This run uses the IHP SG13G2 PDK with a modified .lib file. The gates' delay, capacitance and power values were changed, so the results differ from those of the original IHP SG13G2. The other PDK files (.lef, .gds, wire RC) are unchanged.

### src/rtl/sqrt_arbiter_if.sv
// sqrt_arbiter_if: requester and result signal bundle for sqrt_arbiter.
interface sqrt_arbiter_if #(
  parameter int NREQ = 4
);
  logic [NREQ-1:0]   req;
  logic [NREQ*8-1:0] req_data;
  logic [NREQ-1:0]   gnt;
  logic              busy;
  logic              res_valid;
  logic              res_ready;
  logic [15:0]       res_data;
  logic [2:0]        res_id;
  modport master (output req, req_data, res_ready, input gnt, busy, res_valid, res_data, res_id);
  modport slave (input req, req_data, res_ready, output gnt, busy, res_valid, res_data, res_id);
endinterface

### src/rtl/sqrt_arbiter.sv
// sqrt_arbiter: shares one 8-bit -> 8.8 square-root datapath among NREQ requesters.
// SQRT_ARB_RR_EN selects round-robin arbitration; undefined gives fixed lowest-index priority.
module sqrt_arbiter #(
  parameter int NREQ = 4
) (
  input logic           clk,
  input logic           rst_n,
  sqrt_arbiter_if.slave bus
);
  typedef enum logic [1:0] {IDLE, CALC, HOLD} state_t;
  state_t            state_q, state_d;
  logic [NREQ-1:0]   gnt_q, gnt_d;
  logic [7:0]        op_q, op_d;
  logic [2:0]        id_q, id_d;
  logic [2:0]        res_id_q, res_id_d;
  logic [15:0]       res_data_q, res_data_d;
  logic              res_valid_q, res_valid_d;
  logic              found;
  logic [2:0]        win, lo_win;
  logic [7:0]        win_data, lo_data;
`ifdef SQRT_ARB_RR_EN
  logic [2:0]        ptr_q, ptr_d;
  logic              hit;
  logic [2:0]        hit_win;
  logic [7:0]        hit_data;
`endif

  // Bit-pair restoring square root of {a, 16'h0}; result fits in 12 bits.
  function automatic logic [11:0] isqrt(input logic [7:0] a);
    logic [23:0] num, res, b;
    num = {a, 16'h0000};
    res = '0;
    b = 24'h40_0000;
    for (int i = 0; i < 12; i++) begin
      if (num >= res + b) begin
        num = num - (res + b);
        res = (res >> 1) + b;
      end else begin
        res = res >> 1;
      end
      b = b >> 2;
    end
    return res[11:0];
  endfunction

  always_comb begin
    found = 1'b0;
    lo_win = '0;
    lo_data = '0;
`ifdef SQRT_ARB_RR_EN
    hit = 1'b0;
    hit_win = '0;
    hit_data = '0;
`endif
    for (int k = NREQ - 1; k >= 0; k--) begin
      if (bus.req[k]) begin
        found = 1'b1;
        lo_win = 3'(k);
        lo_data = bus.req_data[8*k +: 8];
      end
`ifdef SQRT_ARB_RR_EN
      if (bus.req[k] && 3'(k) >= ptr_q) begin
        hit = 1'b1;
        hit_win = 3'(k);
        hit_data = bus.req_data[8*k +: 8];
      end
`endif
    end
`ifdef SQRT_ARB_RR_EN
    win = hit ? hit_win : lo_win;
    win_data = hit ? hit_data : lo_data;
`else
    win = lo_win;
    win_data = lo_data;
`endif
  end

  always_comb begin
    state_d = state_q;
    gnt_d = '0;
    op_d = op_q;
    id_d = id_q;
    res_data_d = res_data_q;
    res_id_d = res_id_q;
    res_valid_d = res_valid_q;
`ifdef SQRT_ARB_RR_EN
    ptr_d = ptr_q;
`endif
    unique case (state_q)
      IDLE: if (found) begin
        state_d = CALC;
        gnt_d = NREQ'(1) << win;
        op_d = win_data;
        id_d = win;
`ifdef SQRT_ARB_RR_EN
        ptr_d = (win == 3'(NREQ - 1)) ? 3'd0 : win + 3'd1;
`endif
      end
      CALC: begin
        state_d = HOLD;
        res_data_d = {4'h0, isqrt(op_q)};
        res_id_d = id_q;
        res_valid_d = 1'b1;
      end
      HOLD: if (bus.res_ready) begin
        state_d = IDLE;
        res_valid_d = 1'b0;
      end
      default: state_d = IDLE;
    endcase
  end

  always_ff @(posedge clk or negedge rst_n) begin
    if (!rst_n) begin
      state_q <= IDLE;
      gnt_q <= '0;
      op_q <= '0;
      id_q <= '0;
      res_data_q <= '0;
      res_id_q <= '0;
      res_valid_q <= 1'b0;
`ifdef SQRT_ARB_RR_EN
      ptr_q <= '0;
`endif
    end else begin
      state_q <= state_d;
      gnt_q <= gnt_d;
      op_q <= op_d;
      id_q <= id_d;
      res_data_q <= res_data_d;
      res_id_q <= res_id_d;
      res_valid_q <= res_valid_d;
`ifdef SQRT_ARB_RR_EN
      ptr_q <= ptr_d;
`endif
    end
  end

  assign bus.gnt = gnt_q;
  assign bus.busy = state_q != IDLE;
  assign bus.res_valid = res_valid_q;
  assign bus.res_data = res_data_q;
  assign bus.res_id = res_id_q;
endmodule

### src/flat_wrapper.sv
// flat-port wrapper written by rule: the top's interface ports become plain ports
module sqrt_arbiter_flat 
#(
  parameter int NREQ = 4
)
  (clk, rst_n, bus_req, bus_req_data, bus_res_ready, bus_gnt, bus_busy, bus_res_valid, bus_res_data, bus_res_id);
  sqrt_arbiter_if #(.NREQ(NREQ)) bus_i ();
  input logic clk;
  input logic rst_n;
  input wire logic [$bits(bus_i.req)-1:0] bus_req;
  input wire logic [$bits(bus_i.req_data)-1:0] bus_req_data;
  input wire logic [$bits(bus_i.res_ready)-1:0] bus_res_ready;
  output wire logic [$bits(bus_i.gnt)-1:0] bus_gnt;
  output wire logic [$bits(bus_i.busy)-1:0] bus_busy;
  output wire logic [$bits(bus_i.res_valid)-1:0] bus_res_valid;
  output wire logic [$bits(bus_i.res_data)-1:0] bus_res_data;
  output wire logic [$bits(bus_i.res_id)-1:0] bus_res_id;
  assign bus_i.req = bus_req;
  assign bus_i.req_data = bus_req_data;
  assign bus_i.res_ready = bus_res_ready;
  assign bus_gnt = bus_i.gnt;
  assign bus_busy = bus_i.busy;
  assign bus_res_valid = bus_i.res_valid;
  assign bus_res_data = bus_i.res_data;
  assign bus_res_id = bus_i.res_id;
  sqrt_arbiter #(.NREQ(NREQ)) u_core (.clk(clk), .rst_n(rst_n), .bus(bus_i));
endmodule
### config.mk
export PLATFORM = ihp-sg13g2
export DESIGN_NAME = sqrt_arbiter_flat
export DESIGN_NICKNAME = d
export VERILOG_FILES = /design/src/rtl/sqrt_arbiter_if.sv /design/src/rtl/sqrt_arbiter.sv /design/src/flat_wrapper.sv
export SDC_FILE = /design/constraint.sdc
export NUM_CORES = 1
export LEC_CHECK = 0
export ABC_AREA = 0
export ABC_CLOCK_PERIOD_IN_PS = 22800
export BUFFER_PORTS_ARGS = -buffer_cell sg13g2_buf_2
export CORE_UTILIZATION = 29
export DETAILED_ROUTE_END_ITERATION = 16
export LIB_FILES = /design/modified/sg13g2_stdcell_typ_1p20V_25C.lib
export PLACE_DENSITY = 0.51
export REMOVE_ABC_BUFFERS = 1
export SETUP_SLACK_MARGIN = 0.05
export SYNTH_ARGS = -nofsm -noshare
export SYNTH_HDL_FRONTEND = slang
export SYNTH_SLANG_ARGS = --single-unit
### constraint.sdc
create_clock -name clk -period 22.8 [get_ports clk]
set_input_delay 1.14 -clock clk [delete_from_list [all_inputs] [get_ports clk]]
set_output_delay 1.14 -clock clk [all_outputs]
set_load 0.005 [all_outputs]
### ihp-sg13g2_excerpts/config.mk
# From ihp-sg13g2/config.mk (excerpt)
# The design's config.mk overrides what is set with ?=.
export DONT_USE_CELLS += \
sg13g2_lgcp_1 \
sg13g2_sighold \
sg13g2_slgcp_1 \
sg13g2_dfrbp_2
export CORE_MARGIN ?= 17.5
export PLACE_DENSITY ?= 0.65
export MIN_ROUTING_LAYER    ?= Metal2
export MAX_ROUTING_LAYER    ?= Metal5
### ihp-sg13g2_excerpts/tech.lef
# From ihp-sg13g2/lef/sg13g2_tech.lef (excerpt)
LAYER Metal2
  TYPE ROUTING ;
  DIRECTION VERTICAL ;
  PITCH 0.48 ;
  WIDTH 0.20 ;
END Metal2
LAYER Metal3
  TYPE ROUTING ;
  DIRECTION HORIZONTAL ;
  PITCH 0.42 ;
  WIDTH 0.20 ;
END Metal3
LAYER Metal4
  TYPE ROUTING ;
  DIRECTION VERTICAL ;
  PITCH 0.48 ;
  WIDTH 0.20 ;
END Metal4
LAYER Metal5
  TYPE ROUTING ;
  DIRECTION HORIZONTAL ;
  PITCH 0.42 ;
  WIDTH 0.20 ;
END Metal5
# From ihp-sg13g2/lef/sg13g2_stdcell.lef (excerpt)
SITE CoreSite
  CLASS CORE ;
  SIZE 0.48 BY 3.78 ;
END CoreSite
### ihp-sg13g2_excerpts/setRC.tcl
# From ihp-sg13g2/setRC.tcl (excerpt)
# Resistance in kohm and capacitance in pF, per um of wire. Final timing uses extracted values instead.
set_layer_rc -layer Metal2 -resistance 2.53519E-03 -capacitance 1.69121E-04
set_layer_rc -layer Metal3 -resistance 1.54329E-03 -capacitance 1.82832E-04
set_layer_rc -layer Metal4 -resistance 6.31424E-04 -capacitance 1.66454E-04
set_layer_rc -layer Metal5 -resistance 6.84051E-04 -capacitance 8.57431E-05
set_wire_rc -signal -resistance 2.07259E-03 -capacitance 1.73072E-04
set_wire_rc -clock -resistance 2.48603E-03 -capacitance 1.44812E-04
### ihp-sg13g2_excerpts/modified/cells.lib
/* modified .lib: these are not the original PDK's values */
/* An excerpt, not the whole library; the values are the modified ones that the flow read. Cells:
   for some kinds of gate, the type with the most instances after synthesis of run 1. Some cells of
   the worst setup path after layout of run 1 are included. Some of that path's arcs have their
   delay table, with only the index points near the path's slews and loads. Of an arc's conditions,
   only those that set its delay on the path are kept. Further tables are examples, with their first
   few index points only. Other cells, attributes and tables are omitted. */
/* /design/modified/sg13g2_stdcell_typ_1p20V_25C.lib (modified) */
library (sg13g2_stdcell_typ_1p20V_25C) {
  delay_model : table_lookup;
  capacitive_load_unit (1,pf);
  leakage_power_unit : "1pW";
  time_unit : "1ns";
  voltage_unit : "1V";
  input_threshold_pct_fall : 50;
  input_threshold_pct_rise : 50;
  nom_voltage : 1.2;
  output_threshold_pct_fall : 50;
  output_threshold_pct_rise : 50;
  slew_lower_threshold_pct_fall : 20;
  slew_lower_threshold_pct_rise : 20;
  slew_upper_threshold_pct_fall : 80;
  slew_upper_threshold_pct_rise : 80;
  power_lut_template (POWER_7x7ds1) {
    variable_1 : input_transition_time;
    variable_2 : total_output_net_capacitance;
  }
  lu_table_template (TIMING_DELAY_7x7ds1) {
    variable_1 : input_net_transition;
    variable_2 : total_output_net_capacitance;
  }
  power_lut_template (passive_POWER_7x1ds1) {
    variable_1 : input_transition_time;
  }
  cell (sg13g2_a21oi_1) {
    area : 9.072;
    cell_leakage_power : 58.3833;
    pin (Y) {
      direction : "output";
      function : "!((A1*A2)+B1)";
      internal_power () {
        related_pin : "B1";
        rise_power (POWER_7x7ds1) {
          index_1 ("0.0186, 0.0966");
          index_2 ("0.001, 0.0234");
          values ( \
            "0.00317488, 0.00380834", \
            "0.00309073, 0.00345601" \
          );
        }
      }
    }
    pin (A1) {
      direction : "input";
      capacitance : 0.00370712;
    }
    pin (A2) {
      direction : "input";
      capacitance : 0.00375087;
    }
    pin (B1) {
      direction : "input";
      capacitance : 0.0035403;
    }
  }
  cell (sg13g2_a221oi_1) {
    area : 14.5152;
    pin (Y) {
      direction : "output";
      function : "!((A1*A2)+(B1*B2)+C1)";
      timing () {
        related_pin : "B2";
        timing_sense : negative_unate;
        timing_type : combinational;
        when : "(A1 * !A2 * B1 * !C1)";
        cell_fall (TIMING_DELAY_7x7ds1) {
          index_1 ("0.0186, 0.0966, 0.174");
          index_2 ("0.001, 0.0234");
          values ( \
            "0.0613606, 0.177805", \
            "0.0984084, 0.224008", \
            "0.123523, 0.264113" \
          );
        }
      }
    }
    pin (A1) {
      direction : "input";
      capacitance : 0.00364886;
    }
    pin (A2) {
      direction : "input";
      capacitance : 0.00369304;
    }
    pin (B1) {
      direction : "input";
      capacitance : 0.00359717;
    }
    pin (B2) {
      direction : "input";
      capacitance : 0.00371533;
    }
    pin (C1) {
      direction : "input";
      capacitance : 0.00351276;
    }
  }
  cell (sg13g2_and2_1) {
    area : 9.072;
    cell_leakage_power : 83.9421;
    pin (X) {
      direction : "output";
      function : "(A*B)";
    }
    pin (A) {
      direction : "input";
      capacitance : 0.00246628;
    }
    pin (B) {
      direction : "input";
      capacitance : 0.00246004;
    }
  }
  cell (sg13g2_and4_1) {
    area : 14.5152;
    pin (X) {
      direction : "output";
      function : "(A*B*C*D)";
      timing () {
        related_pin : "D";
        timing_sense : positive_unate;
        timing_type : combinational;
        cell_rise (TIMING_DELAY_7x7ds1) {
          index_1 ("0.0966, 0.174, 0.3294");
          index_2 ("0.001, 0.0234, 0.039");
          values ( \
            "0.186057, 0.278441, 0.328835", \
            "0.208843, 0.302388, 0.35277", \
            "0.243875, 0.340429, 0.391696" \
          );
        }
      }
    }
    pin (A) {
      direction : "input";
      capacitance : 0.00229868;
    }
    pin (B) {
      direction : "input";
      capacitance : 0.00242092;
    }
    pin (C) {
      direction : "input";
      capacitance : 0.00241645;
    }
    pin (D) {
      direction : "input";
      capacitance : 0.00242418;
    }
  }
  cell (sg13g2_buf_1) {
    area : 7.2576;
    cell_leakage_power : 81.6346;
    pin (X) {
      direction : "output";
      function : "A";
      timing () {
        related_pin : "A";
        timing_sense : positive_unate;
        timing_type : combinational;
        cell_rise (TIMING_DELAY_7x7ds1) {
          index_1 ("0.0966, 0.174, 0.3294, 0.6408, 1.263");
          index_2 ("0.001, 0.0234, 0.039, 0.0648");
          values ( \
            "0.112015, 0.201458, 0.260381, 0.357332", \
            "0.140114, 0.230552, 0.289363, 0.386477", \
            "0.179426, 0.27365, 0.332351, 0.429026", \
            "0.232276, 0.336161, 0.394358, 0.49091", \
            "0.303427, 0.425482, 0.483574, 0.579355" \
          );
        }
      }
    }
    pin (A) {
      direction : "input";
      capacitance : 0.00237656;
    }
  }
  cell (sg13g2_dfrbpq_1) {
    area : 48.9888;
    cell_leakage_power : 342.046;
    pin (Q) {
      direction : "output";
      function : "IQ";
      timing () {
        related_pin : "CLK";
        timing_sense : non_unate;
        timing_type : rising_edge;
        cell_rise (TIMING_DELAY_7x7ds1) {
          index_1 ("0.0186, 0.0966");
          index_2 ("0.001, 0.0234, 0.039");
          values ( \
            "0.189138, 0.268083, 0.320495", \
            "0.234598, 0.314239, 0.366792" \
          );
        }
      }
    }
    pin (CLK) {
      direction : "input";
      capacitance : 0.00371137;
      internal_power () {
        rise_power (passive_POWER_7x1ds1) {
          index_1 ("0.0186, 0.0966");
          values ( \
            "0.0167911, 0.016204" \
          );
        }
      }
    }
    pin (D) {
      direction : "input";
      capacitance : 0.00190229;
    }
    pin (RESET_B) {
      direction : "input";
      capacitance : 0.00681612;
    }
    ff (IQ,IQN) {
      clear : "RESET_B'";
      clocked_on : "CLK";
      next_state : "D";
    }
  }
  cell (sg13g2_inv_1) {
    area : 5.4432;
    cell_leakage_power : 48.5125;
    pin (Y) {
      direction : "output";
      function : "!(A)";
      timing () {
        related_pin : "A";
        timing_sense : negative_unate;
        timing_type : combinational;
        cell_rise (TIMING_DELAY_7x7ds1) {
          index_1 ("0.0186, 0.0966");
          index_2 ("0.001, 0.0234, 0.039");
          values ( \
            "0.0220042, 0.0908397, 0.137107", \
            "0.0426217, 0.136296, 0.184406" \
          );
        }
      }
    }
    pin (A) {
      direction : "input";
      capacitance : 0.0030395;
    }
  }
  cell (sg13g2_mux2_1) {
    area : 18.144;
    cell_leakage_power : 211.852;
    pin (X) {
      direction : "output";
      function : "(!S*A0)+(S*A1)";
      timing () {
        related_pin : "S";
        timing_sense : negative_unate;
        timing_type : combinational;
        when : "(A0 * !A1)";
        cell_fall (TIMING_DELAY_7x7ds1) {
          index_1 ("0.174, 0.3294");
          index_2 ("0.001, 0.0234");
          values ( \
            "0.266707, 0.357631", \
            "0.308819, 0.399873" \
          );
        }
      }
    }
    pin (A0) {
      direction : "input";
      capacitance : 0.00358691;
    }
    pin (A1) {
      direction : "input";
      capacitance : 0.00372115;
    }
    pin (S) {
      direction : "input";
      capacitance : 0.0065149;
    }
  }
  cell (sg13g2_nand2_1) {
    area : 7.2576;
    cell_leakage_power : 51.9972;
    pin (Y) {
      direction : "output";
      function : "!(A*B)";
    }
    pin (A) {
      direction : "input";
      capacitance : 0.0040403;
    }
    pin (B) {
      direction : "input";
      capacitance : 0.00416937;
    }
  }
  cell (sg13g2_nand3_1) {
    area : 9.072;
    pin (Y) {
      direction : "output";
      function : "!(A*B*C)";
      timing () {
        related_pin : "C";
        timing_sense : negative_unate;
        timing_type : combinational;
        cell_fall (TIMING_DELAY_7x7ds1) {
          index_1 ("0.174, 0.3294, 0.6408");
          index_2 ("0.001, 0.0234");
          values ( \
            "0.0789123, 0.197645", \
            "0.0973667, 0.233389", \
            "0.121446, 0.292592" \
          );
        }
      }
    }
    pin (A) {
      direction : "input";
      capacitance : 0.00403168;
    }
    pin (B) {
      direction : "input";
      capacitance : 0.00421329;
    }
    pin (C) {
      direction : "input";
      capacitance : 0.00417084;
    }
  }
  cell (sg13g2_nor2_1) {
    area : 7.2576;
    cell_leakage_power : 43.9495;
    pin (Y) {
      direction : "output";
      function : "!(A+B)";
      timing () {
        related_pin : "A";
        timing_sense : negative_unate;
        timing_type : combinational;
        cell_rise (TIMING_DELAY_7x7ds1) {
          index_1 ("0.174, 0.3294");
          index_2 ("0.0234, 0.039, 0.0648");
          values ( \
            "0.293619, 0.409481, 0.598559", \
            "0.354284, 0.478296, 0.671666" \
          );
        }
      }
    }
    pin (A) {
      direction : "input";
      capacitance : 0.00374004;
    }
    pin (B) {
      direction : "input";
      capacitance : 0.00359044;
    }
  }
  cell (sg13g2_o21ai_1) {
    area : 9.072;
    cell_leakage_power : 130.439;
    pin (Y) {
      direction : "output";
      function : "!((A1+A2)*B1)";
      timing () {
        related_pin : "B1";
        timing_sense : negative_unate;
        timing_type : combinational;
        when : "(!A1 * A2)";
        cell_fall (TIMING_DELAY_7x7ds1) {
          index_1 ("0.0186, 0.0966");
          index_2 ("0.001, 0.0234");
          values ( \
            "0.0360284, 0.147997", \
            "0.0605561, 0.194588" \
          );
        }
      }
      internal_power () {
        related_pin : "B1";
        rise_power (POWER_7x7ds1) {
          index_1 ("0.0186, 0.0966, 0.174");
          index_2 ("0.001, 0.0234, 0.039");
          values ( \
            "0.00246838, 0.00321691, 0.0032058", \
            "0.00224484, 0.0028729, 0.0029297", \
            "0.00246096, 0.00266206, 0.0028608" \
          );
        }
      }
    }
    pin (A1) {
      direction : "input";
      capacitance : 0.00482132;
    }
    pin (A2) {
      direction : "input";
      capacitance : 0.00477706;
    }
    pin (B1) {
      direction : "input";
      capacitance : 0.00458977;
    }
  }
  cell (sg13g2_or2_1) {
    area : 9.072;
    cell_leakage_power : 96.5118;
    pin (X) {
      direction : "output";
      function : "(A+B)";
      timing () {
        related_pin : "B";
        timing_sense : positive_unate;
        timing_type : combinational;
        cell_rise (TIMING_DELAY_7x7ds1) {
          index_1 ("0.0966, 0.174");
          index_2 ("0.0234, 0.039");
          values ( \
            "0.177117, 0.227544", \
            "0.202951, 0.253191" \
          );
        }
      }
    }
    pin (A) {
      direction : "input";
      capacitance : 0.00291312;
    }
    pin (B) {
      direction : "input";
      capacitance : 0.0027106;
    }
  }
  cell (sg13g2_tielo) {
    area : 7.2576;
    cell_leakage_power : 47.4354;
    pin (L_LO) {
      direction : "output";
      function : "0";
    }
  }
  cell (sg13g2_xnor2_1) {
    area : 14.5152;
    cell_leakage_power : 153.866;
    pin (Y) {
      direction : "output";
      function : "!(A^B)";
      timing () {
        related_pin : "A";
        timing_sense : non_unate;
        timing_type : combinational;
        cell_rise (TIMING_DELAY_7x7ds1) {
          index_1 ("0.0186, 0.0966, 0.174");
          index_2 ("0.001, 0.0234");
          values ( \
            "0.0679951, 0.233019", \
            "0.102422, 0.273229", \
            "0.123809, 0.307959" \
          );
        }
      }
    }
    pin (A) {
      direction : "input";
      capacitance : 0.00652128;
    }
    pin (B) {
      direction : "input";
      capacitance : 0.00590244;
    }
  }
}
# results with the modified .lib
[Word level (Yosys, flattened, before mapping)]
Index checks and enable logic that the tools add are counted.
Cells by class
  add/sub/neg operators: 33
  magnitude comparators: 12
  eq/ne operators: 4
  shift-type cells: 1
  mux-type cells: 64
  reductions and logical operators: 6
Operators by type and width (number)
  24-bit 2-to-1 mux: 43
  24-bit >= comparator: 11
  24-bit subtractor: 10
  8-bit 2-to-1 mux: 4
  23-bit by 11-bit adder with 24-bit output, second input constant: 1
  23-bit by 13-bit adder with 24-bit output, second input constant: 1
  23-bit by 15-bit adder with 24-bit output, second input constant: 1
  23-bit by 17-bit adder with 24-bit output, second input constant: 1
  23-bit by 19-bit adder with 24-bit output, second input constant: 1
  23-bit by 21-bit adder with 24-bit output, second input constant: 1
  23-bit by 3-bit adder with 24-bit output, second input constant: 1
  23-bit by 5-bit adder with 24-bit output, second input constant: 1
  23-bit by 7-bit adder with 24-bit output, second input constant: 1
  23-bit by 9-bit adder with 24-bit output, second input constant: 1
  24-bit by 1-bit adder with 24-bit output, second input constant: 1
  24-bit by 11-bit adder with 24-bit output, second input constant: 1
  24-bit by 13-bit adder with 24-bit output, second input constant: 1
  24-bit by 15-bit adder with 24-bit output, second input constant: 1
  24-bit by 17-bit adder with 24-bit output, second input constant: 1
  24-bit by 19-bit adder with 24-bit output, second input constant: 1
  24-bit by 21-bit adder with 24-bit output, second input constant: 1
  24-bit by 3-bit adder with 24-bit output, second input constant: 1
  24-bit by 5-bit adder with 24-bit output, second input constant: 1
  24-bit by 7-bit adder with 24-bit output, second input constant: 1
  20 further kinds: 32
Word-level totals
  register bits after elaboration: 33
  bits of input ports: 39
  output and inout bits: 25
  word-level logic and storage cells: 127

[Depth between registers and ports, before layout]
Gate-level depths: netlist of run 1.
  depth in word-level cells: 46
  gate-level depth with buffers: 49
  gate-level depth less buffers: 37

[Worst setup path before layout of run 1]
Ideal clock, no wire load.
  path type: register -> register
  from: register u_core.op_q[6]
  to: register u_core.res_data_q[0] (netlist: u_core.bus.res_data[0])
  setup time: 0.181 ns
  arrival: 7.864 ns
  required time: 22.619 ns
  slack: 14.755 ns
  cell stages (with the launch flop): 43
  buffers on the path: 5
  period minus slack after synthesis: 8.045 ns
  cell sequence: dfrbpq_1 -> buf_8 -> nor2b_1 -> a22oi_1 -> a221oi_1 -> or4_1 -> buf_4 -> a21oi_1 -> a221oi_1 -> buf_4 -> a21oi_2 -> o21ai_1 -> a21oi_1 -> nor4_2 -> a21o_1 -> buf_8 -> a21o_2 -> buf_8 -> (+7 left out) -> a21oi_2 -> o21ai_1 -> xor2_1 -> a22oi_1 -> nand2_1 -> a21o_2 -> nand3_1 -> a221oi_1 -> nand4_1 -> a221oi_1 -> o21ai_1 -> xnor2_1 -> mux2_1 -> nand2_1 -> nand3b_1 -> nor4_2 -> and4_1 -> a221oi_1
Between the ends
  word-level cells in the longest chain between the ends: 46
  elaborated cells on any way between the ends: 90
  those cells by class: 33 x add/sub; 12 x order compare; 45 x mux
Ends and longest elaborated chain
  start, declared: RTL line sqrt_arbiter.sv:13  | logic [7:0] op_q, op_d;
  start signal, assigned: RTL line sqrt_arbiter.sv:128  | op_q <= op_d;
  24-bit by 23-bit >= comparator with 1-bit output: RTL line sqrt_arbiter.sv:35  | if (num >= res + b) begin
  23-bit 2-to-1 mux: RTL line sqrt_arbiter.sv:35
  24-bit 2-to-1 mux: RTL line sqrt_arbiter.sv:89  | unique case (state_q)
  24-bit by 21-bit adder with 24-bit output: RTL line sqrt_arbiter.sv:35, sqrt_arbiter.sv:36
  24-bit >= comparator: RTL line sqrt_arbiter.sv:35
  24-bit 2-to-1 mux: RTL line sqrt_arbiter.sv:35
  24-bit 2-to-1 mux: RTL line sqrt_arbiter.sv:89
  24-bit by 19-bit adder with 24-bit output: RTL line sqrt_arbiter.sv:35, sqrt_arbiter.sv:36
  (+30 left out)
  24-bit 2-to-1 mux: RTL line sqrt_arbiter.sv:89
  24-bit by 3-bit adder with 24-bit output: RTL line sqrt_arbiter.sv:35, sqrt_arbiter.sv:36
  24-bit >= comparator: RTL line sqrt_arbiter.sv:35
  24-bit 2-to-1 mux: RTL line sqrt_arbiter.sv:35
  24-bit 2-to-1 mux: RTL line sqrt_arbiter.sv:89
  24-bit by 1-bit adder with 24-bit output: RTL line sqrt_arbiter.sv:35
  24-bit >= comparator: RTL line sqrt_arbiter.sv:35
  12-bit 2-to-1 mux *: RTL line sqrt_arbiter.sv:35
  end signal, assigned: RTL line sqrt_arbiter.sv:130  | res_data_q <= res_data_d;
  end, declared: RTL line sqrt_arbiter.sv:16  | logic [15:0] res_data_q, res_data_d;
Every way passes the cells marked *; elsewhere a longest branch is shown, timed or not. The select of a mux whose other input is x is not followed.
A chain may end at the register's enable or synchronous reset.

[Worst setup path in the final report of run 1]
  from: register u_core.op_q[3]
  to: register u_core.res_data_q[0] (netlist: u_core.bus.res_data[0])
The elaborated chain is that of the path after synthesis.

[Cells and area after synthesis of run 1, for the excerpt's cell types]
Cells by type
  o21ai_1: number 128, area 1161.2 µm²
  nand2_1: number 92, area 667.7 µm²
  nor2_1: number 89, area 645.9 µm²
  a21oi_1: number 80, area 725.8 µm²
  buf_1: number 53, area 384.7 µm²
  nand3_1: number 44, area 399.2 µm²
  a221oi_1: number 37, area 537.1 µm²
  dfrbpq_1: number 31, area 1518.7 µm²
  xnor2_1: number 29, area 420.9 µm²
  inv_1: number 21, area 114.3 µm²
  or2_1: number 20, area 181.4 µm²
  and2_1: number 19, area 172.4 µm²
  mux2_1: number 13, area 235.9 µm²
  and4_1: number 6, area 87.1 µm²
  tielo: number 1, area 7.3 µm²
  other types (23): number 306, area 3551.0 µm²
  total: number 969, area 10810.5 µm²

[Worst setup path after layout of run 1, arc by arc]
With extracted wires. A load is pins plus wire; the timer also models wire resistance, so a delay can differ from the table's value at that load.
Launch
  path type: register -> register
  launch clock arrival: 0.2411 ns
Arcs
  dfrbpq_1: arc CLK to Q, edges rise to rise, wire delay to the input 0.0000 ns, input transition 0.0361 ns, fanout 5, load capacitance 0.0240 pF, arc delay 0.2802 ns, arrival at the output 0.5213 ns
  buf_1: arc A to X, edges rise to rise, wire delay to the input 0.0004 ns, input transition 0.1250 ns, fanout 6, load capacitance 0.0254 pF, arc delay 0.2196 ns, arrival at the output 0.7413 ns
  buf_1: arc A to X, edges rise to rise, wire delay to the input 0.0002 ns, input transition 0.1485 ns, fanout 8, load capacitance 0.0381 pF, arc delay 0.2762 ns, arrival at the output 1.0177 ns
  buf_1: arc A to X, edges rise to rise, wire delay to the input 0.0005 ns, input transition 0.2172 ns, fanout 5, load capacitance 0.0284 pF, arc delay 0.2612 ns, arrival at the output 1.2793 ns
  or3_1: arc B to X, edges rise to rise, wire delay to the input 0.0002 ns, input transition 0.1653 ns, fanout 1, load capacitance 0.0042 pF, arc delay 0.1548 ns, arrival at the output 1.4342 ns
  a221oi_1: arc B2 to Y, edges rise to fall, wire delay to the input 0.0000 ns, input transition 0.0405 ns, fanout 3, load capacitance 0.0128 pF, arc delay 0.1345 ns, arrival at the output 1.5688 ns
  nor2_1: arc A to Y, edges fall to rise, wire delay to the input 0.0001 ns, input transition 0.1999 ns, fanout 7, load capacitance 0.0398 pF, arc delay 0.4264 ns, arrival at the output 1.9954 ns
  buf_1: arc A to X, edges rise to rise, wire delay to the input 0.0009 ns, input transition 0.4332 ns, fanout 8, load capacitance 0.0405 pF, arc delay 0.3584 ns, arrival at the output 2.3547 ns
  nor2_1: arc A to Y, edges rise to fall, wire delay to the input 0.0001 ns, input transition 0.2314 ns, fanout 4, load capacitance 0.0329 pF, arc delay 0.2634 ns, arrival at the output 2.6182 ns
  o21ai_1: arc A1 to Y, edges fall to rise, wire delay to the input 0.0001 ns, input transition 0.2342 ns, fanout 1, load capacitance 0.0041 pF, arc delay 0.1756 ns, arrival at the output 2.7939 ns
  and4_1: arc D to X, edges rise to rise, wire delay to the input 0.0000 ns, input transition 0.1149 ns, fanout 6, load capacitance 0.0367 pF, arc delay 0.3265 ns, arrival at the output 3.1205 ns
  a21oi_2: arc A1 to Y, edges rise to fall, wire delay to the input 0.0009 ns, input transition 0.1823 ns, fanout 6, load capacitance 0.0314 pF, arc delay 0.2097 ns, arrival at the output 3.3310 ns
  (+21 left out)
  mux2_1: arc S to X, edges rise to fall, wire delay to the input 0.0001 ns, input transition 0.2821 ns, fanout 1, load capacitance 0.0040 pF, arc delay 0.3080 ns, arrival at the output 9.5731 ns
  nor4_1: arc D to Y, edges fall to rise, wire delay to the input 0.0000 ns, input transition 0.0572 ns, fanout 1, load capacitance 0.0036 pF, arc delay 0.1449 ns, arrival at the output 9.7181 ns
  or2_1: arc B to X, edges rise to rise, wire delay to the input 0.0000 ns, input transition 0.1669 ns, fanout 6, load capacitance 0.0367 pF, arc delay 0.2432 ns, arrival at the output 9.9612 ns
  buf_1: arc A to X, edges rise to rise, wire delay to the input 0.0004 ns, input transition 0.1795 ns, fanout 6, load capacitance 0.0359 pF, arc delay 0.2788 ns, arrival at the output 10.2405 ns
  buf_1: arc A to X, edges rise to rise, wire delay to the input 0.0006 ns, input transition 0.2055 ns, fanout 6, load capacitance 0.0308 pF, arc delay 0.2673 ns, arrival at the output 10.5084 ns
  or3_1: arc C to X, edges rise to rise, wire delay to the input 0.0002 ns, input transition 0.1784 ns, fanout 1, load capacitance 0.0079 pF, arc delay 0.1593 ns, arrival at the output 10.6678 ns
  o21ai_1: arc B1 to Y, edges rise to fall, wire delay to the input 0.0001 ns, input transition 0.0580 ns, fanout 1, load capacitance 0.0043 pF, arc delay 0.0666 ns, arrival at the output 10.7345 ns
  a221oi_1: arc B1 to Y, edges fall to rise, wire delay to the input 0.0000 ns, input transition 0.0942 ns, fanout 1, load capacitance 0.0055 pF, arc delay 0.1991 ns, arrival at the output 10.9336 ns
  nand3_1: arc C to Y, edges rise to fall, wire delay to the input 0.0000 ns, input transition 0.1902 ns, fanout 1, load capacitance 0.0050 pF, arc delay 0.1026 ns, arrival at the output 11.0362 ns
  or4_1: arc B to X, edges fall to fall, wire delay to the input 0.0000 ns, input transition 0.0638 ns, fanout 1, load capacitance 0.0039 pF, arc delay 0.2414 ns, arrival at the output 11.2777 ns
  and4_1: arc B to X, edges fall to fall, wire delay to the input 0.0000 ns, input transition 0.0522 ns, fanout 1, load capacitance 0.0061 pF, arc delay 0.1091 ns, arrival at the output 11.3868 ns
  a221oi_1: arc C1 to Y, edges fall to rise, wire delay to the input 0.0001 ns, input transition 0.0368 ns, fanout 1, load capacitance 0.0027 pF, arc delay 0.0987 ns, arrival at the output 11.4855 ns
At the end point
  arrival: 11.4855 ns
  required time: 22.8618 ns
  slack: 11.3763 ns

# results with the modified .lib
==> results of run 1 <==
[per-stage QoR]
stage / std cells / cell area, sq um / hold WS (ns) / util, % / setup slack [ns]
floorplan: 875 / 9870 / 0.327 / - / 12.79
global route: 1033 / 11300 / 0.358 / 31.0 / 10.51
finish: 1033 / 11300 / 0.343 / 31.0 / 11.38
global placement: 1023 / 11100 / 0.327 / 30.4 / 11.76
detailed placement: 1023 / 11100 / 0.333 / 30.4 / 11.62
CTS: 1033 / 11300 / 0.346 / 31.0 / 11.56
[flip-flops by register name (all words and copies together) (netlist names)]
signal                cells
u_core.bus.res_id         2
u_core.id_q               2
u_core.state_q            2
u_core.op_q               8
u_core.bus.gnt            4
u_core.bus.res_valid      1
u_core.bus.res_data      12
[layout by cell type, fill, tap and decap left out, types with 7 or more instances in the layout]
cell type  netlist  routed
o21ai_1        128     128
nand2_1         92      92
buf_1           53      90
nor2_1          89      89
a21oi_1         80      80
buf_2           28      58
nand3_1         44      44
a22oi_1         41      41
a221oi_1        37      37
nor3_1          36      36
dfrbpq_1        31      31
nand2b_1        29      29
xnor2_1         29      29
a21o_1          23      23
inv_1           21      21
nand4_1         21      21
or2_1           20      20
and2_1          19      19
nor2b_1         15      15
nand3b_1        15      15
a21oi_2         14      14
or3_1           14      14
mux2_1          13      13
and3_1          11      11
nor4_1          10      10
buf_8            9       9
nor2_2           7       7
xor2_1           7       7
[layout make-up]
cell class / instances / area share (%)
clock buffers: 10 / 2.01
inverters: 22 / 1.08
multi-input cells: 817 / 72.7
flip-flops and latches: 31 / 13.5
tie cells: 5 / 0.322
repair buffers: 148 / 10.5
[worst max-delay path, delay by kind of cell (launching register included)]
kind,cells,cell delay (ns)
mux,2,0.63
compound gates,19,4.80
simple gates,15,3.23
flops,1,0.28
buf+inv,8,2.30
[cell families (layout without fill, tap and decap cells)]
logic type	after synthesis	after routing	share of synthesized area, %
AOI/OAI and AO/OA	325	325	31.4
and+or+nand+nor	443	443	37.4
DFF	31	31	14.0
xor gates and xnor gates	36	36	4.83
other	1	5	0.0671
muxes	13	13	2.18
buffers and inverters	120	180	10.1
[per-layer routing]
metal,up-vias,global-route usage (%),share of wire (%)
Metal1,3626,-,-
Metal2,3439,18.1,48
Metal3,226,12.1,46
Metal4,0,0.227,5.1
Metal5,-,0,0
[path summary, 6_finish.rpt]
kind                       depth (start not counted)                      to            startpoint  slack, ns
hold / removal                                     2    u_core.bus.res_id[1]  u_core.bus.res_id[1]       0.34
min in group asynchronous                          1    u_core.bus.res_id[0]                 rst_n       1.22
setup / recovery                                  44  u_core.bus.res_data[0]        u_core.op_q[3]      11.38
setup reg to reg                                  44  u_core.bus.res_data[0]        u_core.op_q[3]      11.38
hold reg to reg                                    2    u_core.bus.res_id[1]  u_core.bus.res_id[1]       0.34
max in group asynchronous                          3  u_core.bus.res_data[0]                 rst_n      20.71
==> metrics.md, run 1 <==
| Metric | Value |
|---|---|
| Unique cell type count in the Yosys netlist | `38` |
| Synth warn | `1` |
| Synthesized cell area | `0.0108 sq mm` |
| Crit path time final | `11.42 ns` |
| Clk Tree Root Cell | `buf_8` |
| RSZ-0062 raised after global routing | `false` |
| Detailed-route DRC error count | `0` |
| CTS Buf Count | `9` |
| Synthesis-stage register bit count | `31` |
| Largest cells by area after synthesis | `dfrbpq_1, o21ai_1, a21oi_1` |
| Clock latency on the worst-skew pair | `between 0.2 and 0.25 ns` |
| Top post-synthesis cells by count | `o21ai_1, nand2_1, nor2_1, a21oi_1, buf_1` |
| Hold_buf cts | `0` |
| Slowest cell on the critical path | `a221oi_1` |
| Final WL | `around 30 mm` |
| TritonRoute pass-1 iters | `4` |
| IO Pins | `64` |
| Area leader, netlist | `dfrbpq_1` |
| Setup CP Type | `flop to flop` |
| Fmax | `87.5 MHz` |
| Top_reg_cell synth | `dfrbpq_1` |
| Setup TNS | `0 ns` |
| Top-count cell post-synth | `o21ai_1` |
| Multi-input gate area in the final layout | `~0.0082 sq mm` |
| Share of layout cells above drive strength 1 | `9.78%` |
| Clock transition at path regs | `approximately 0.04 ns` |
| Max_slew headroom | `between 60% and 70%` |
| Hold WC Path Type | `flop to flop` |
| Site row count | `50` |
| HPWL Detailed | `approximately 24 mm` |
| Synth Area per Inst | `11.2 sq um` |
| Post-route clock period utilization | `50.1%` |
| Via Count | `7291` |
| CTS Sinks | `31` |
| Final hold violation count | `0` |
| Nets | `1073` |
| Chip height | `228 microns` |
| Cts repair resizes | `0` |
| Clock Path Buffers | `2` |
| Sequential element share of the synthesized area | `14.0%` |
| FF/Latch Area | `0.00152 sq mm` |
| Crit path largest cell delay | `0.87 ns` |
| Wire length on Metal2 | `14.3 mm` |
| Slew Viols, Final | `0` |
| Post-CTS setup buffers | `0` |
| Pins over their fanout limit | `0` |
| RD Place Congestion | `around 0.50` |
| CP arrival | `11.49 ns` |
| Max-cap violations | `0` |
| Metal4 WL | `1.52 mm` |
| Crit path max fanout | `8` |
| Largest net degree at the start of global routing | `9` |
| Initial antenna violation count | `0` |
| Data required, critical path | `22.86 ns` |
| GR Overflow Total | `0` |
| Crit. End Element | `flop` |
| Mapped Cells | `969` |
| CTS tree | `built` |
| Critical path's most frequent cell | `buf_1` |
| IO Port Bufs | `between 50 and 60` |
| # setup viols final | `0` |
| Vias/cell | `7.06` |
| H-Tree Depth | `3` |
| ANT cells | `0` |
| Average wire per standard cell | `28.6 microns` |
| Iter 0 DRT Violations | `434` |
| First-pass GRT wire length | `46.7 mm` |
| Starting Density | `29.7%` |
| GRT Total Usage | `7.45%` |
| Pin slew with the least headroom to its limit | `around 1.0 ns` |
| Core Region | `0.0364 sq mm` |
| Vias in the first global route | `slightly above 7000` |
| DR WL Metal3 | `13.8 mm` |
| # Taps | `0` |
| Startpoint type of the worst setup path | `flop` |
| Layout fillers | `2621` |
| Status | `completed` |
| Clock skew | `between 0.002 and 0.0025 ns` |
| Layout area overhead | `4.33%` |
| Share of the synthesized area in the top cell type | `14.0%` |
| Post-route ant nets | `0` |
| Die width | `228 microns` |
| Die area | `roughly 0.052 sq mm` |
Power of run 1 is left out: the tool's default activity adds up to more than one toggle a clock period on the data nets, which glitch-free logic cannot reach.
==> run 2: changes to the inputs <==
--- a/config.mk
+++ b/config.mk
@@ -6,12 +6,12 @@
 export NUM_CORES = 1
 export LEC_CHECK = 0
 export ABC_AREA = 0
-export ABC_CLOCK_PERIOD_IN_PS = 22800
+export ABC_CLOCK_PERIOD_IN_PS = 9560
 export BUFFER_PORTS_ARGS = -buffer_cell sg13g2_buf_2
 export CORE_UTILIZATION = 29
 export DETAILED_ROUTE_END_ITERATION = 16
 export LIB_FILES = /design/modified/sg13g2_stdcell_typ_1p20V_25C.lib
-export PLACE_DENSITY = 0.51
+export PLACE_DENSITY = 0.52
 export REMOVE_ABC_BUFFERS = 1
 export SETUP_SLACK_MARGIN = 0.05
 export SYNTH_ARGS = -nofsm -noshare
==> constraint.sdc (replaced) <==
create_clock -name clk -period 9.56 [get_ports clk]
set_input_delay 0.478 -clock clk [delete_from_list [all_inputs] [get_ports clk]]
set_output_delay 0.478 -clock clk [all_outputs]
set_load 0.005 [all_outputs]
# results with the modified .lib
==> metrics.md, run 2 (synthesis results as in run 1) <==
| Metric | Value |
|---|---|
| Metal4 WL | `1.34 mm (-12%)` |
| Via Count | `7699 (+5.6%)` |
| Max FFs per register | `12 (unchanged)` |
| Starting Density | `29.7% (unchanged)` |
| Worst r2r dst | `u_core.bus.res_data[0]` |
| DR WL Metal3 | `13.8 mm (+0.46%)` |
| Largest net degree at the start of global routing | `9 (unchanged)` |
| RD Place Congestion | `0.490 (-1.8%)` |
| Max-cap violations | `0 (unchanged)` |
| Chip height | `228 microns (unchanged)` |
| Layout area overhead | `10.7%` |
| CP arrival | `9.22 ns (-2.27 ns)` |
| Setup CP Type | `flop to flop` |
| ANT cells | `0 (unchanged)` |
| Fmax | `109 MHz (+25%)` |
| CTS Sinks | `31 (unchanged)` |
| Site row count | `50 (unchanged)` |
| Cell count of the worst reg-to-reg path | `39 (-11%)` |
| CP startpoint | `u_core.op_q[6]` |
| # setup viols final | `0 (unchanged)` |
| Post-route clock period utilization | `95.7% (+46 points)` |
| GRT Total Usage | `7.47% (+0.020 points)` |
| Hold WC Path Type | `flop to flop` |
| Iter 0 DRT Violations | `475 (+9.4%)` |
| Final WL | `30.2 mm (+2.2%)` |
| Detailed-route DRC error count | `0 (unchanged)` |
| Clock skew | `0.00300 ns (+0.000786 ns)` |
| CTS tree | `built` |
| GR Overflow Total | `0 (unchanged)` |
| Clock Path Buffers | `2 (unchanged)` |
| Reg2reg start | `u_core.op_q[6]` |
| HPWL Detailed | `24.3 mm (+0.50%)` |
| Hold EP | `u_core.bus.res_id[1]` |
| Startpoint type of the worst setup path | `flop` |
| Final hold violation count | `0 (unchanged)` |
| Post-route ant nets | `0 (unchanged)` |
| Wire length on Metal2 | `15.1 mm (+5.2%)` |
| Hold path startpoint | `u_core.bus.res_id[1]` |
| Crit path largest cell delay | `0.43 ns (-0.44 ns)` |
| Data required, critical path | `9.62 ns (-13.24 ns)` |
| Vias/cell | `6.90 (-2.3%)` |
| Core Region | `0.0364 sq mm (unchanged)` |
| Setup TNS | `0 ns (unchanged)` |
| Layout fillers | `2561 (-2.3%)` |
| Die width | `228 microns (unchanged)` |
| FF-to-FF setup slack | `0.41 ns (-10.97 ns)` |
| First-pass GRT wire length | `46.9 mm (+0.45%)` |
| Average wire per standard cell | `27.1 microns (-5.4%)` |
| H-Tree Depth | `3 (unchanged)` |
| Commonest non-fill, non-tap cell in the layout | `buf_1` |
| Clock latency on the worst-skew pair | `0.24 ns (about the same)` |
| Crit path max fanout | `8 (unchanged)` |
| Crit path time final | `9.15 ns (-2.27 ns)` |
| Design area | `0.0120 sq mm (+6.1%)` |
| Area of placed instances | `0.0113 sq mm (+2.3%)` |
| Clk Tree Root Cell | `buf_8` |
| CTS Buf Count | `9 (unchanged)` |
| Slew Viols, Final | `0 (unchanged)` |
| Share of layout cells above drive strength 1 | `11.3% (+1.5 points)` |
| Commonest non-fill, non-tap cells in the layout | `buf_1, o21ai_1, nand2_1` |
| Vias in the first global route | `7248 (+1.5%)` |
| TritonRoute pass-1 iters | `5 (+1)` |
| WHS Path Cells | `2 (unchanged)` |
| Die area | `0.0520 sq mm (unchanged)` |
| # Taps | `0 (unchanged)` |
| Pins over their fanout limit | `0 (unchanged)` |
| Slowest cell on the critical path | `nor2_1` |
| Status | `completed` |
| Clock transition at path regs | `0.04 ns (about the same)` |
| Crit. End Element | `flop` |
| Nets | `1156 (+7.7%)` |
| Max_slew headroom | `80.9% (+21 points)` |
| Initial antenna violation count | `0 (unchanged)` |
| Pin slew with the least headroom to its limit | `0.479 ns (-0.522 ns)` |
| IO Port Bufs | `58 (unchanged)` |
| IO Pins | `64 (unchanged)` |
## run 2: how the worst max path moves through the flow
| stage | endpoint | slack (ns) | depth (start not counted) |
|---|---|---|---|
| final | u_core.bus.res_data[0] | 0.41 | 39 |
| after global routing | u_core.bus.res_data[0] | -0.09 | 42 |
| after CTS | u_core.bus.res_data[0] | 0.18 | 42 |
| after detailed placement | u_core.bus.res_data[0] | 0.24 | 42 |
| after global placement | u_core.bus.res_data[0] | 0.06 | 41 |
| after floorplan | u_core.bus.res_data[0] | -0.45 | 36 |
## run 2: timing repair
item                                    CTS  global route
resized for setup                         0            16
endpoints found under the setup margin    0             2
endpoints found under the hold margin     0             0
hold buffers                              0             0
setup buffers                             0            50
## run 2: layer usage
layer / part of all wire, % / global-route usage, %
Metal5: 0.0033 / 0
Metal4: 4.4 / 0.0168
Metal3: 46 / 12.3
Metal2: 50 / 18.1
## run 2: cell type report
cell class              instances  area (sq um)  area share, %
inverters                      22           122           1.02
flip-flops and latches         31          1520           12.7
multi-input cells             817          8250           68.9
tie cells                       5          36.3          0.303
clock buffers                  10           227           1.89
repair buffers                231          1820           15.2
## run 2: metrics by stage
stage / hold WS (ns) / cells / util (%) / worst slack, ns
global route: 0.364 / 1116 / 32.9 / -0.0896
detailed placement: 0.333 / 1056 / 31.1 / 0.240
floorplan: 0.327 / 875 / - / -0.449
CTS: 0.344 / 1066 / 31.7 / 0.182
finish: 0.339 / 1116 / 32.9 / 0.409
global placement: 0.329 / 1056 / 31.1 / 0.0550
## run 2: worst max-delay path: cells and delay by family (launching register included)
family | cells | cell delay, ns
xor gates and xnor gates | 1 | 0.20
muxes | 2 | 0.66
and+or+nand+nor | 15 | 3.01
buffers and inverters | 5 | 1.11
DFF | 1 | 0.33
AOI/OAI and AO/OA | 16 | 3.62
Power of run 2 is left out for the same reason.
==> run 3: changes to the inputs <==
--- a/config.mk
+++ b/config.mk
@@ -12,7 +12,6 @@
 export DETAILED_ROUTE_END_ITERATION = 16
 export LIB_FILES = /design/modified/sg13g2_stdcell_typ_1p20V_25C.lib
 export PLACE_DENSITY = 0.52
-export REMOVE_ABC_BUFFERS = 1
 export SETUP_SLACK_MARGIN = 0.05
 export SYNTH_ARGS = -nofsm -noshare
 export SYNTH_HDL_FRONTEND = slang
# results with the modified .lib
==> metrics.md, run 3 (synthesis results as in run 1) <==
| Metric | Value |
|---|---|
| Layout fillers | `2577 (+0.62%)` |
| Via Count | `7669 (-0.39%)` |
| Clock Path Buffers | `2 (unchanged)` |
| CTS tree | `built` |
| Hold_buf cts | `0 (unchanged)` |
| Clk Tree Root Cell | `buf_8` |
| Nets | `1141 (-1.3%)` |
| Vias/cell | `6.97 (+0.97%)` |
| Share of layout cells above drive strength 1 | `12.4% (+1.1 points)` |
| Die width | `228 microns (unchanged)` |
| HPWL Detailed | `24.8 mm (+2.0%)` |
| CTS Buf Count | `9 (unchanged)` |
| Slowest cell on the critical path | `o21ai_1` |
| Core Region | `0.0364 sq mm (unchanged)` |
| Initial antenna violation count | `0 (unchanged)` |
| Dpl ws | `-0.0395 ns (-0.280 ns)` |
| TritonRoute pass-1 iters | `5 (unchanged)` |
| GRT Total Usage | `7.58% (+0.11 points)` |
| Reg2reg start | `u_core.op_q[2]` |
| RD Place Congestion | `0.486 (-0.63%)` |
| First-pass GRT wire length | `47.1 mm (+0.41%)` |
| Max FFs per register | `12 (unchanged)` |
| Clock skew | `0.00567 ns (+0.00266 ns)` |
| Final WL | `30.8 mm (+1.9%)` |
| Iter 0 DRT Violations | `589 (+24%)` |
| # Taps | `0 (unchanged)` |
| Die area | `0.0520 sq mm (unchanged)` |
| Layout area overhead | `10.0%` |
| Crit. End Element | `flop` |
| Worst Path Buf+Inv | `9 (+4)` |
| Slew Viols, Final | `0 (unchanged)` |
| RSZ-0062 raised after global routing | `false` |
| Pin slew with the least headroom to its limit | `0.613 ns (+0.134 ns)` |
| ANT cells | `0 (unchanged)` |
| Max_slew headroom | `75.6% (-5.3 points)` |
| Data required, critical path | `9.62 ns (about the same)` |
| Crit path largest cell delay | `0.38 ns (-0.05 ns)` |
| Startpoint type of the worst setup path | `flop` |
| Setup CP Type | `flop to flop` |
| Crit path max fanout | `7 (-1)` |
| WHS Path Cells | `2 (unchanged)` |
| Hold path startpoint | `u_core.bus.res_data[10]` |
| Starting Density | `29.7% (unchanged)` |
| Post-Route Utilization | `32.7% (-0.22 points)` |
| Clock transition at path regs | `0.04 ns (about the same)` |
| Final worst slack | `0.527 ns (+0.118 ns)` |
| Largest net degree at the start of global routing | `9 (unchanged)` |
| H-Tree Depth | `3 (unchanged)` |
| GR Overflow Total | `0 (unchanged)` |
| Max-cap violations | `0 (unchanged)` |
| Crit path time final | `9.03 ns (-0.118 ns)` |
| Pins over their fanout limit | `0 (unchanged)` |
| # setup viols final | `0 (unchanged)` |
| Critical path depth | `45 (+15%)` |
| Clock latency on the worst-skew pair | `0.24 ns (about the same)` |
| Final hold violation count | `0 (unchanged)` |
| CTS Sinks | `31 (unchanged)` |
| IO Port Bufs | `58 (unchanged)` |
| CP delay by family, top | `compound AO/OA/AOI/OAI gates` |
| Post-route ant nets | `0 (unchanged)` |
| Post-route clock period utilization | `94.5% (-1.2 points)` |
| Site row count | `50 (unchanged)` |
| Status | `completed` |
| IO Pins | `64 (unchanged)` |
| Fmax | `111 MHz (+1.3%)` |
| Commonest non-fill, non-tap cell in the layout | `buf_1` |
| Hold WC Path Type | `flop to flop` |
| Detailed-route DRC error count | `0 (unchanged)` |
| Vias in the first global route | `7178 (-0.97%)` |
| CP startpoint | `u_core.op_q[2]` |
| Cell count of the worst reg-to-reg path | `45 (+15%)` |
| Critical path's most frequent cell | `o21ai_1` |
| CP arrival | `9.09 ns (-0.13 ns)` |
| Average wire per standard cell | `28.0 microns (+3.3%)` |
| Chip height | `228 microns (unchanged)` |
| Commonest non-fill, non-tap cells in the layout | `buf_1, o21ai_1, nand2_1` |
-- run 3: cell count changes in the layout (fill, tap and decap cells not counted), sizes merged --
cell  previous run  this run
buf            241       226
-- run 3: final timing paths --
check / to / slack [ns]
max: u_core.bus.res_data[0] / 0.53
min: u_core.bus.res_data[10] / 0.34
max reg2reg: u_core.bus.res_data[0] / 0.53
min reg2reg: u_core.bus.res_data[10] / 0.34
max in group asynchronous: u_core.bus.res_data[2] / 7.69
min in group asynchronous: u_core.op_q[2] / 0.58
-- run 3: metrics by stage --
stage	instances	setup TNS, ns	hold slack (ns)	instance area (sq um)
4_1_cts	1062	0	0.346	11500
3_3_place_gp	1047	-0.0627	0.328	11200
3_5_place_dp	1047	-0.0395	0.334	11200
6_report	1101	0	0.341	11900
2_1_floorplan	973	0	0.327	10800
5_1_grt	1101	0	0.361	11900
-- run 3: timing repair --
action	in CTS	in global routing
gates cloned	0	0
setup buffers	5	39
endpoints found under the setup margin	1	2
pin swaps	3	28
gates resized for setup	0	25
-- run 3: routing by layer --
| metal | track usage [%] | wire length (microns) | vias to the layer above |
|---|---|---|---|
| Metal5 | 0 | 0 | - |
| Metal1 | - | - | 3771 |
| Metal4 | 0.0926 | 1360 | 0 |
| Metal3 | 12.3 | 14000 | 266 |
| Metal2 | 18.5 | 15400 | 3632 |
-- run 3: area by class of cell --
| type | instances | area [sq um] | area share, % |
|---|---|---|---|
| repair buffers | 216 | 1750 | 14.7 |
| inverters | 22 | 123 | 1.04 |
| flip-flops and latches | 31 | 1520 | 12.8 |
| multi-input cells | 817 | 8240 | 69.3 |
| tie cells | 5 | 36.3 | 0.305 |
| clock buffers | 10 | 227 | 1.91 |
-- run 3: tightest hold or removal path, stage by stage (launching register included) --
cell and delay [ns]:
dfrbpq_1 0.22, nand2_1 0.03, o21ai_1 0.05
Power of run 3 is left out for the same reason.
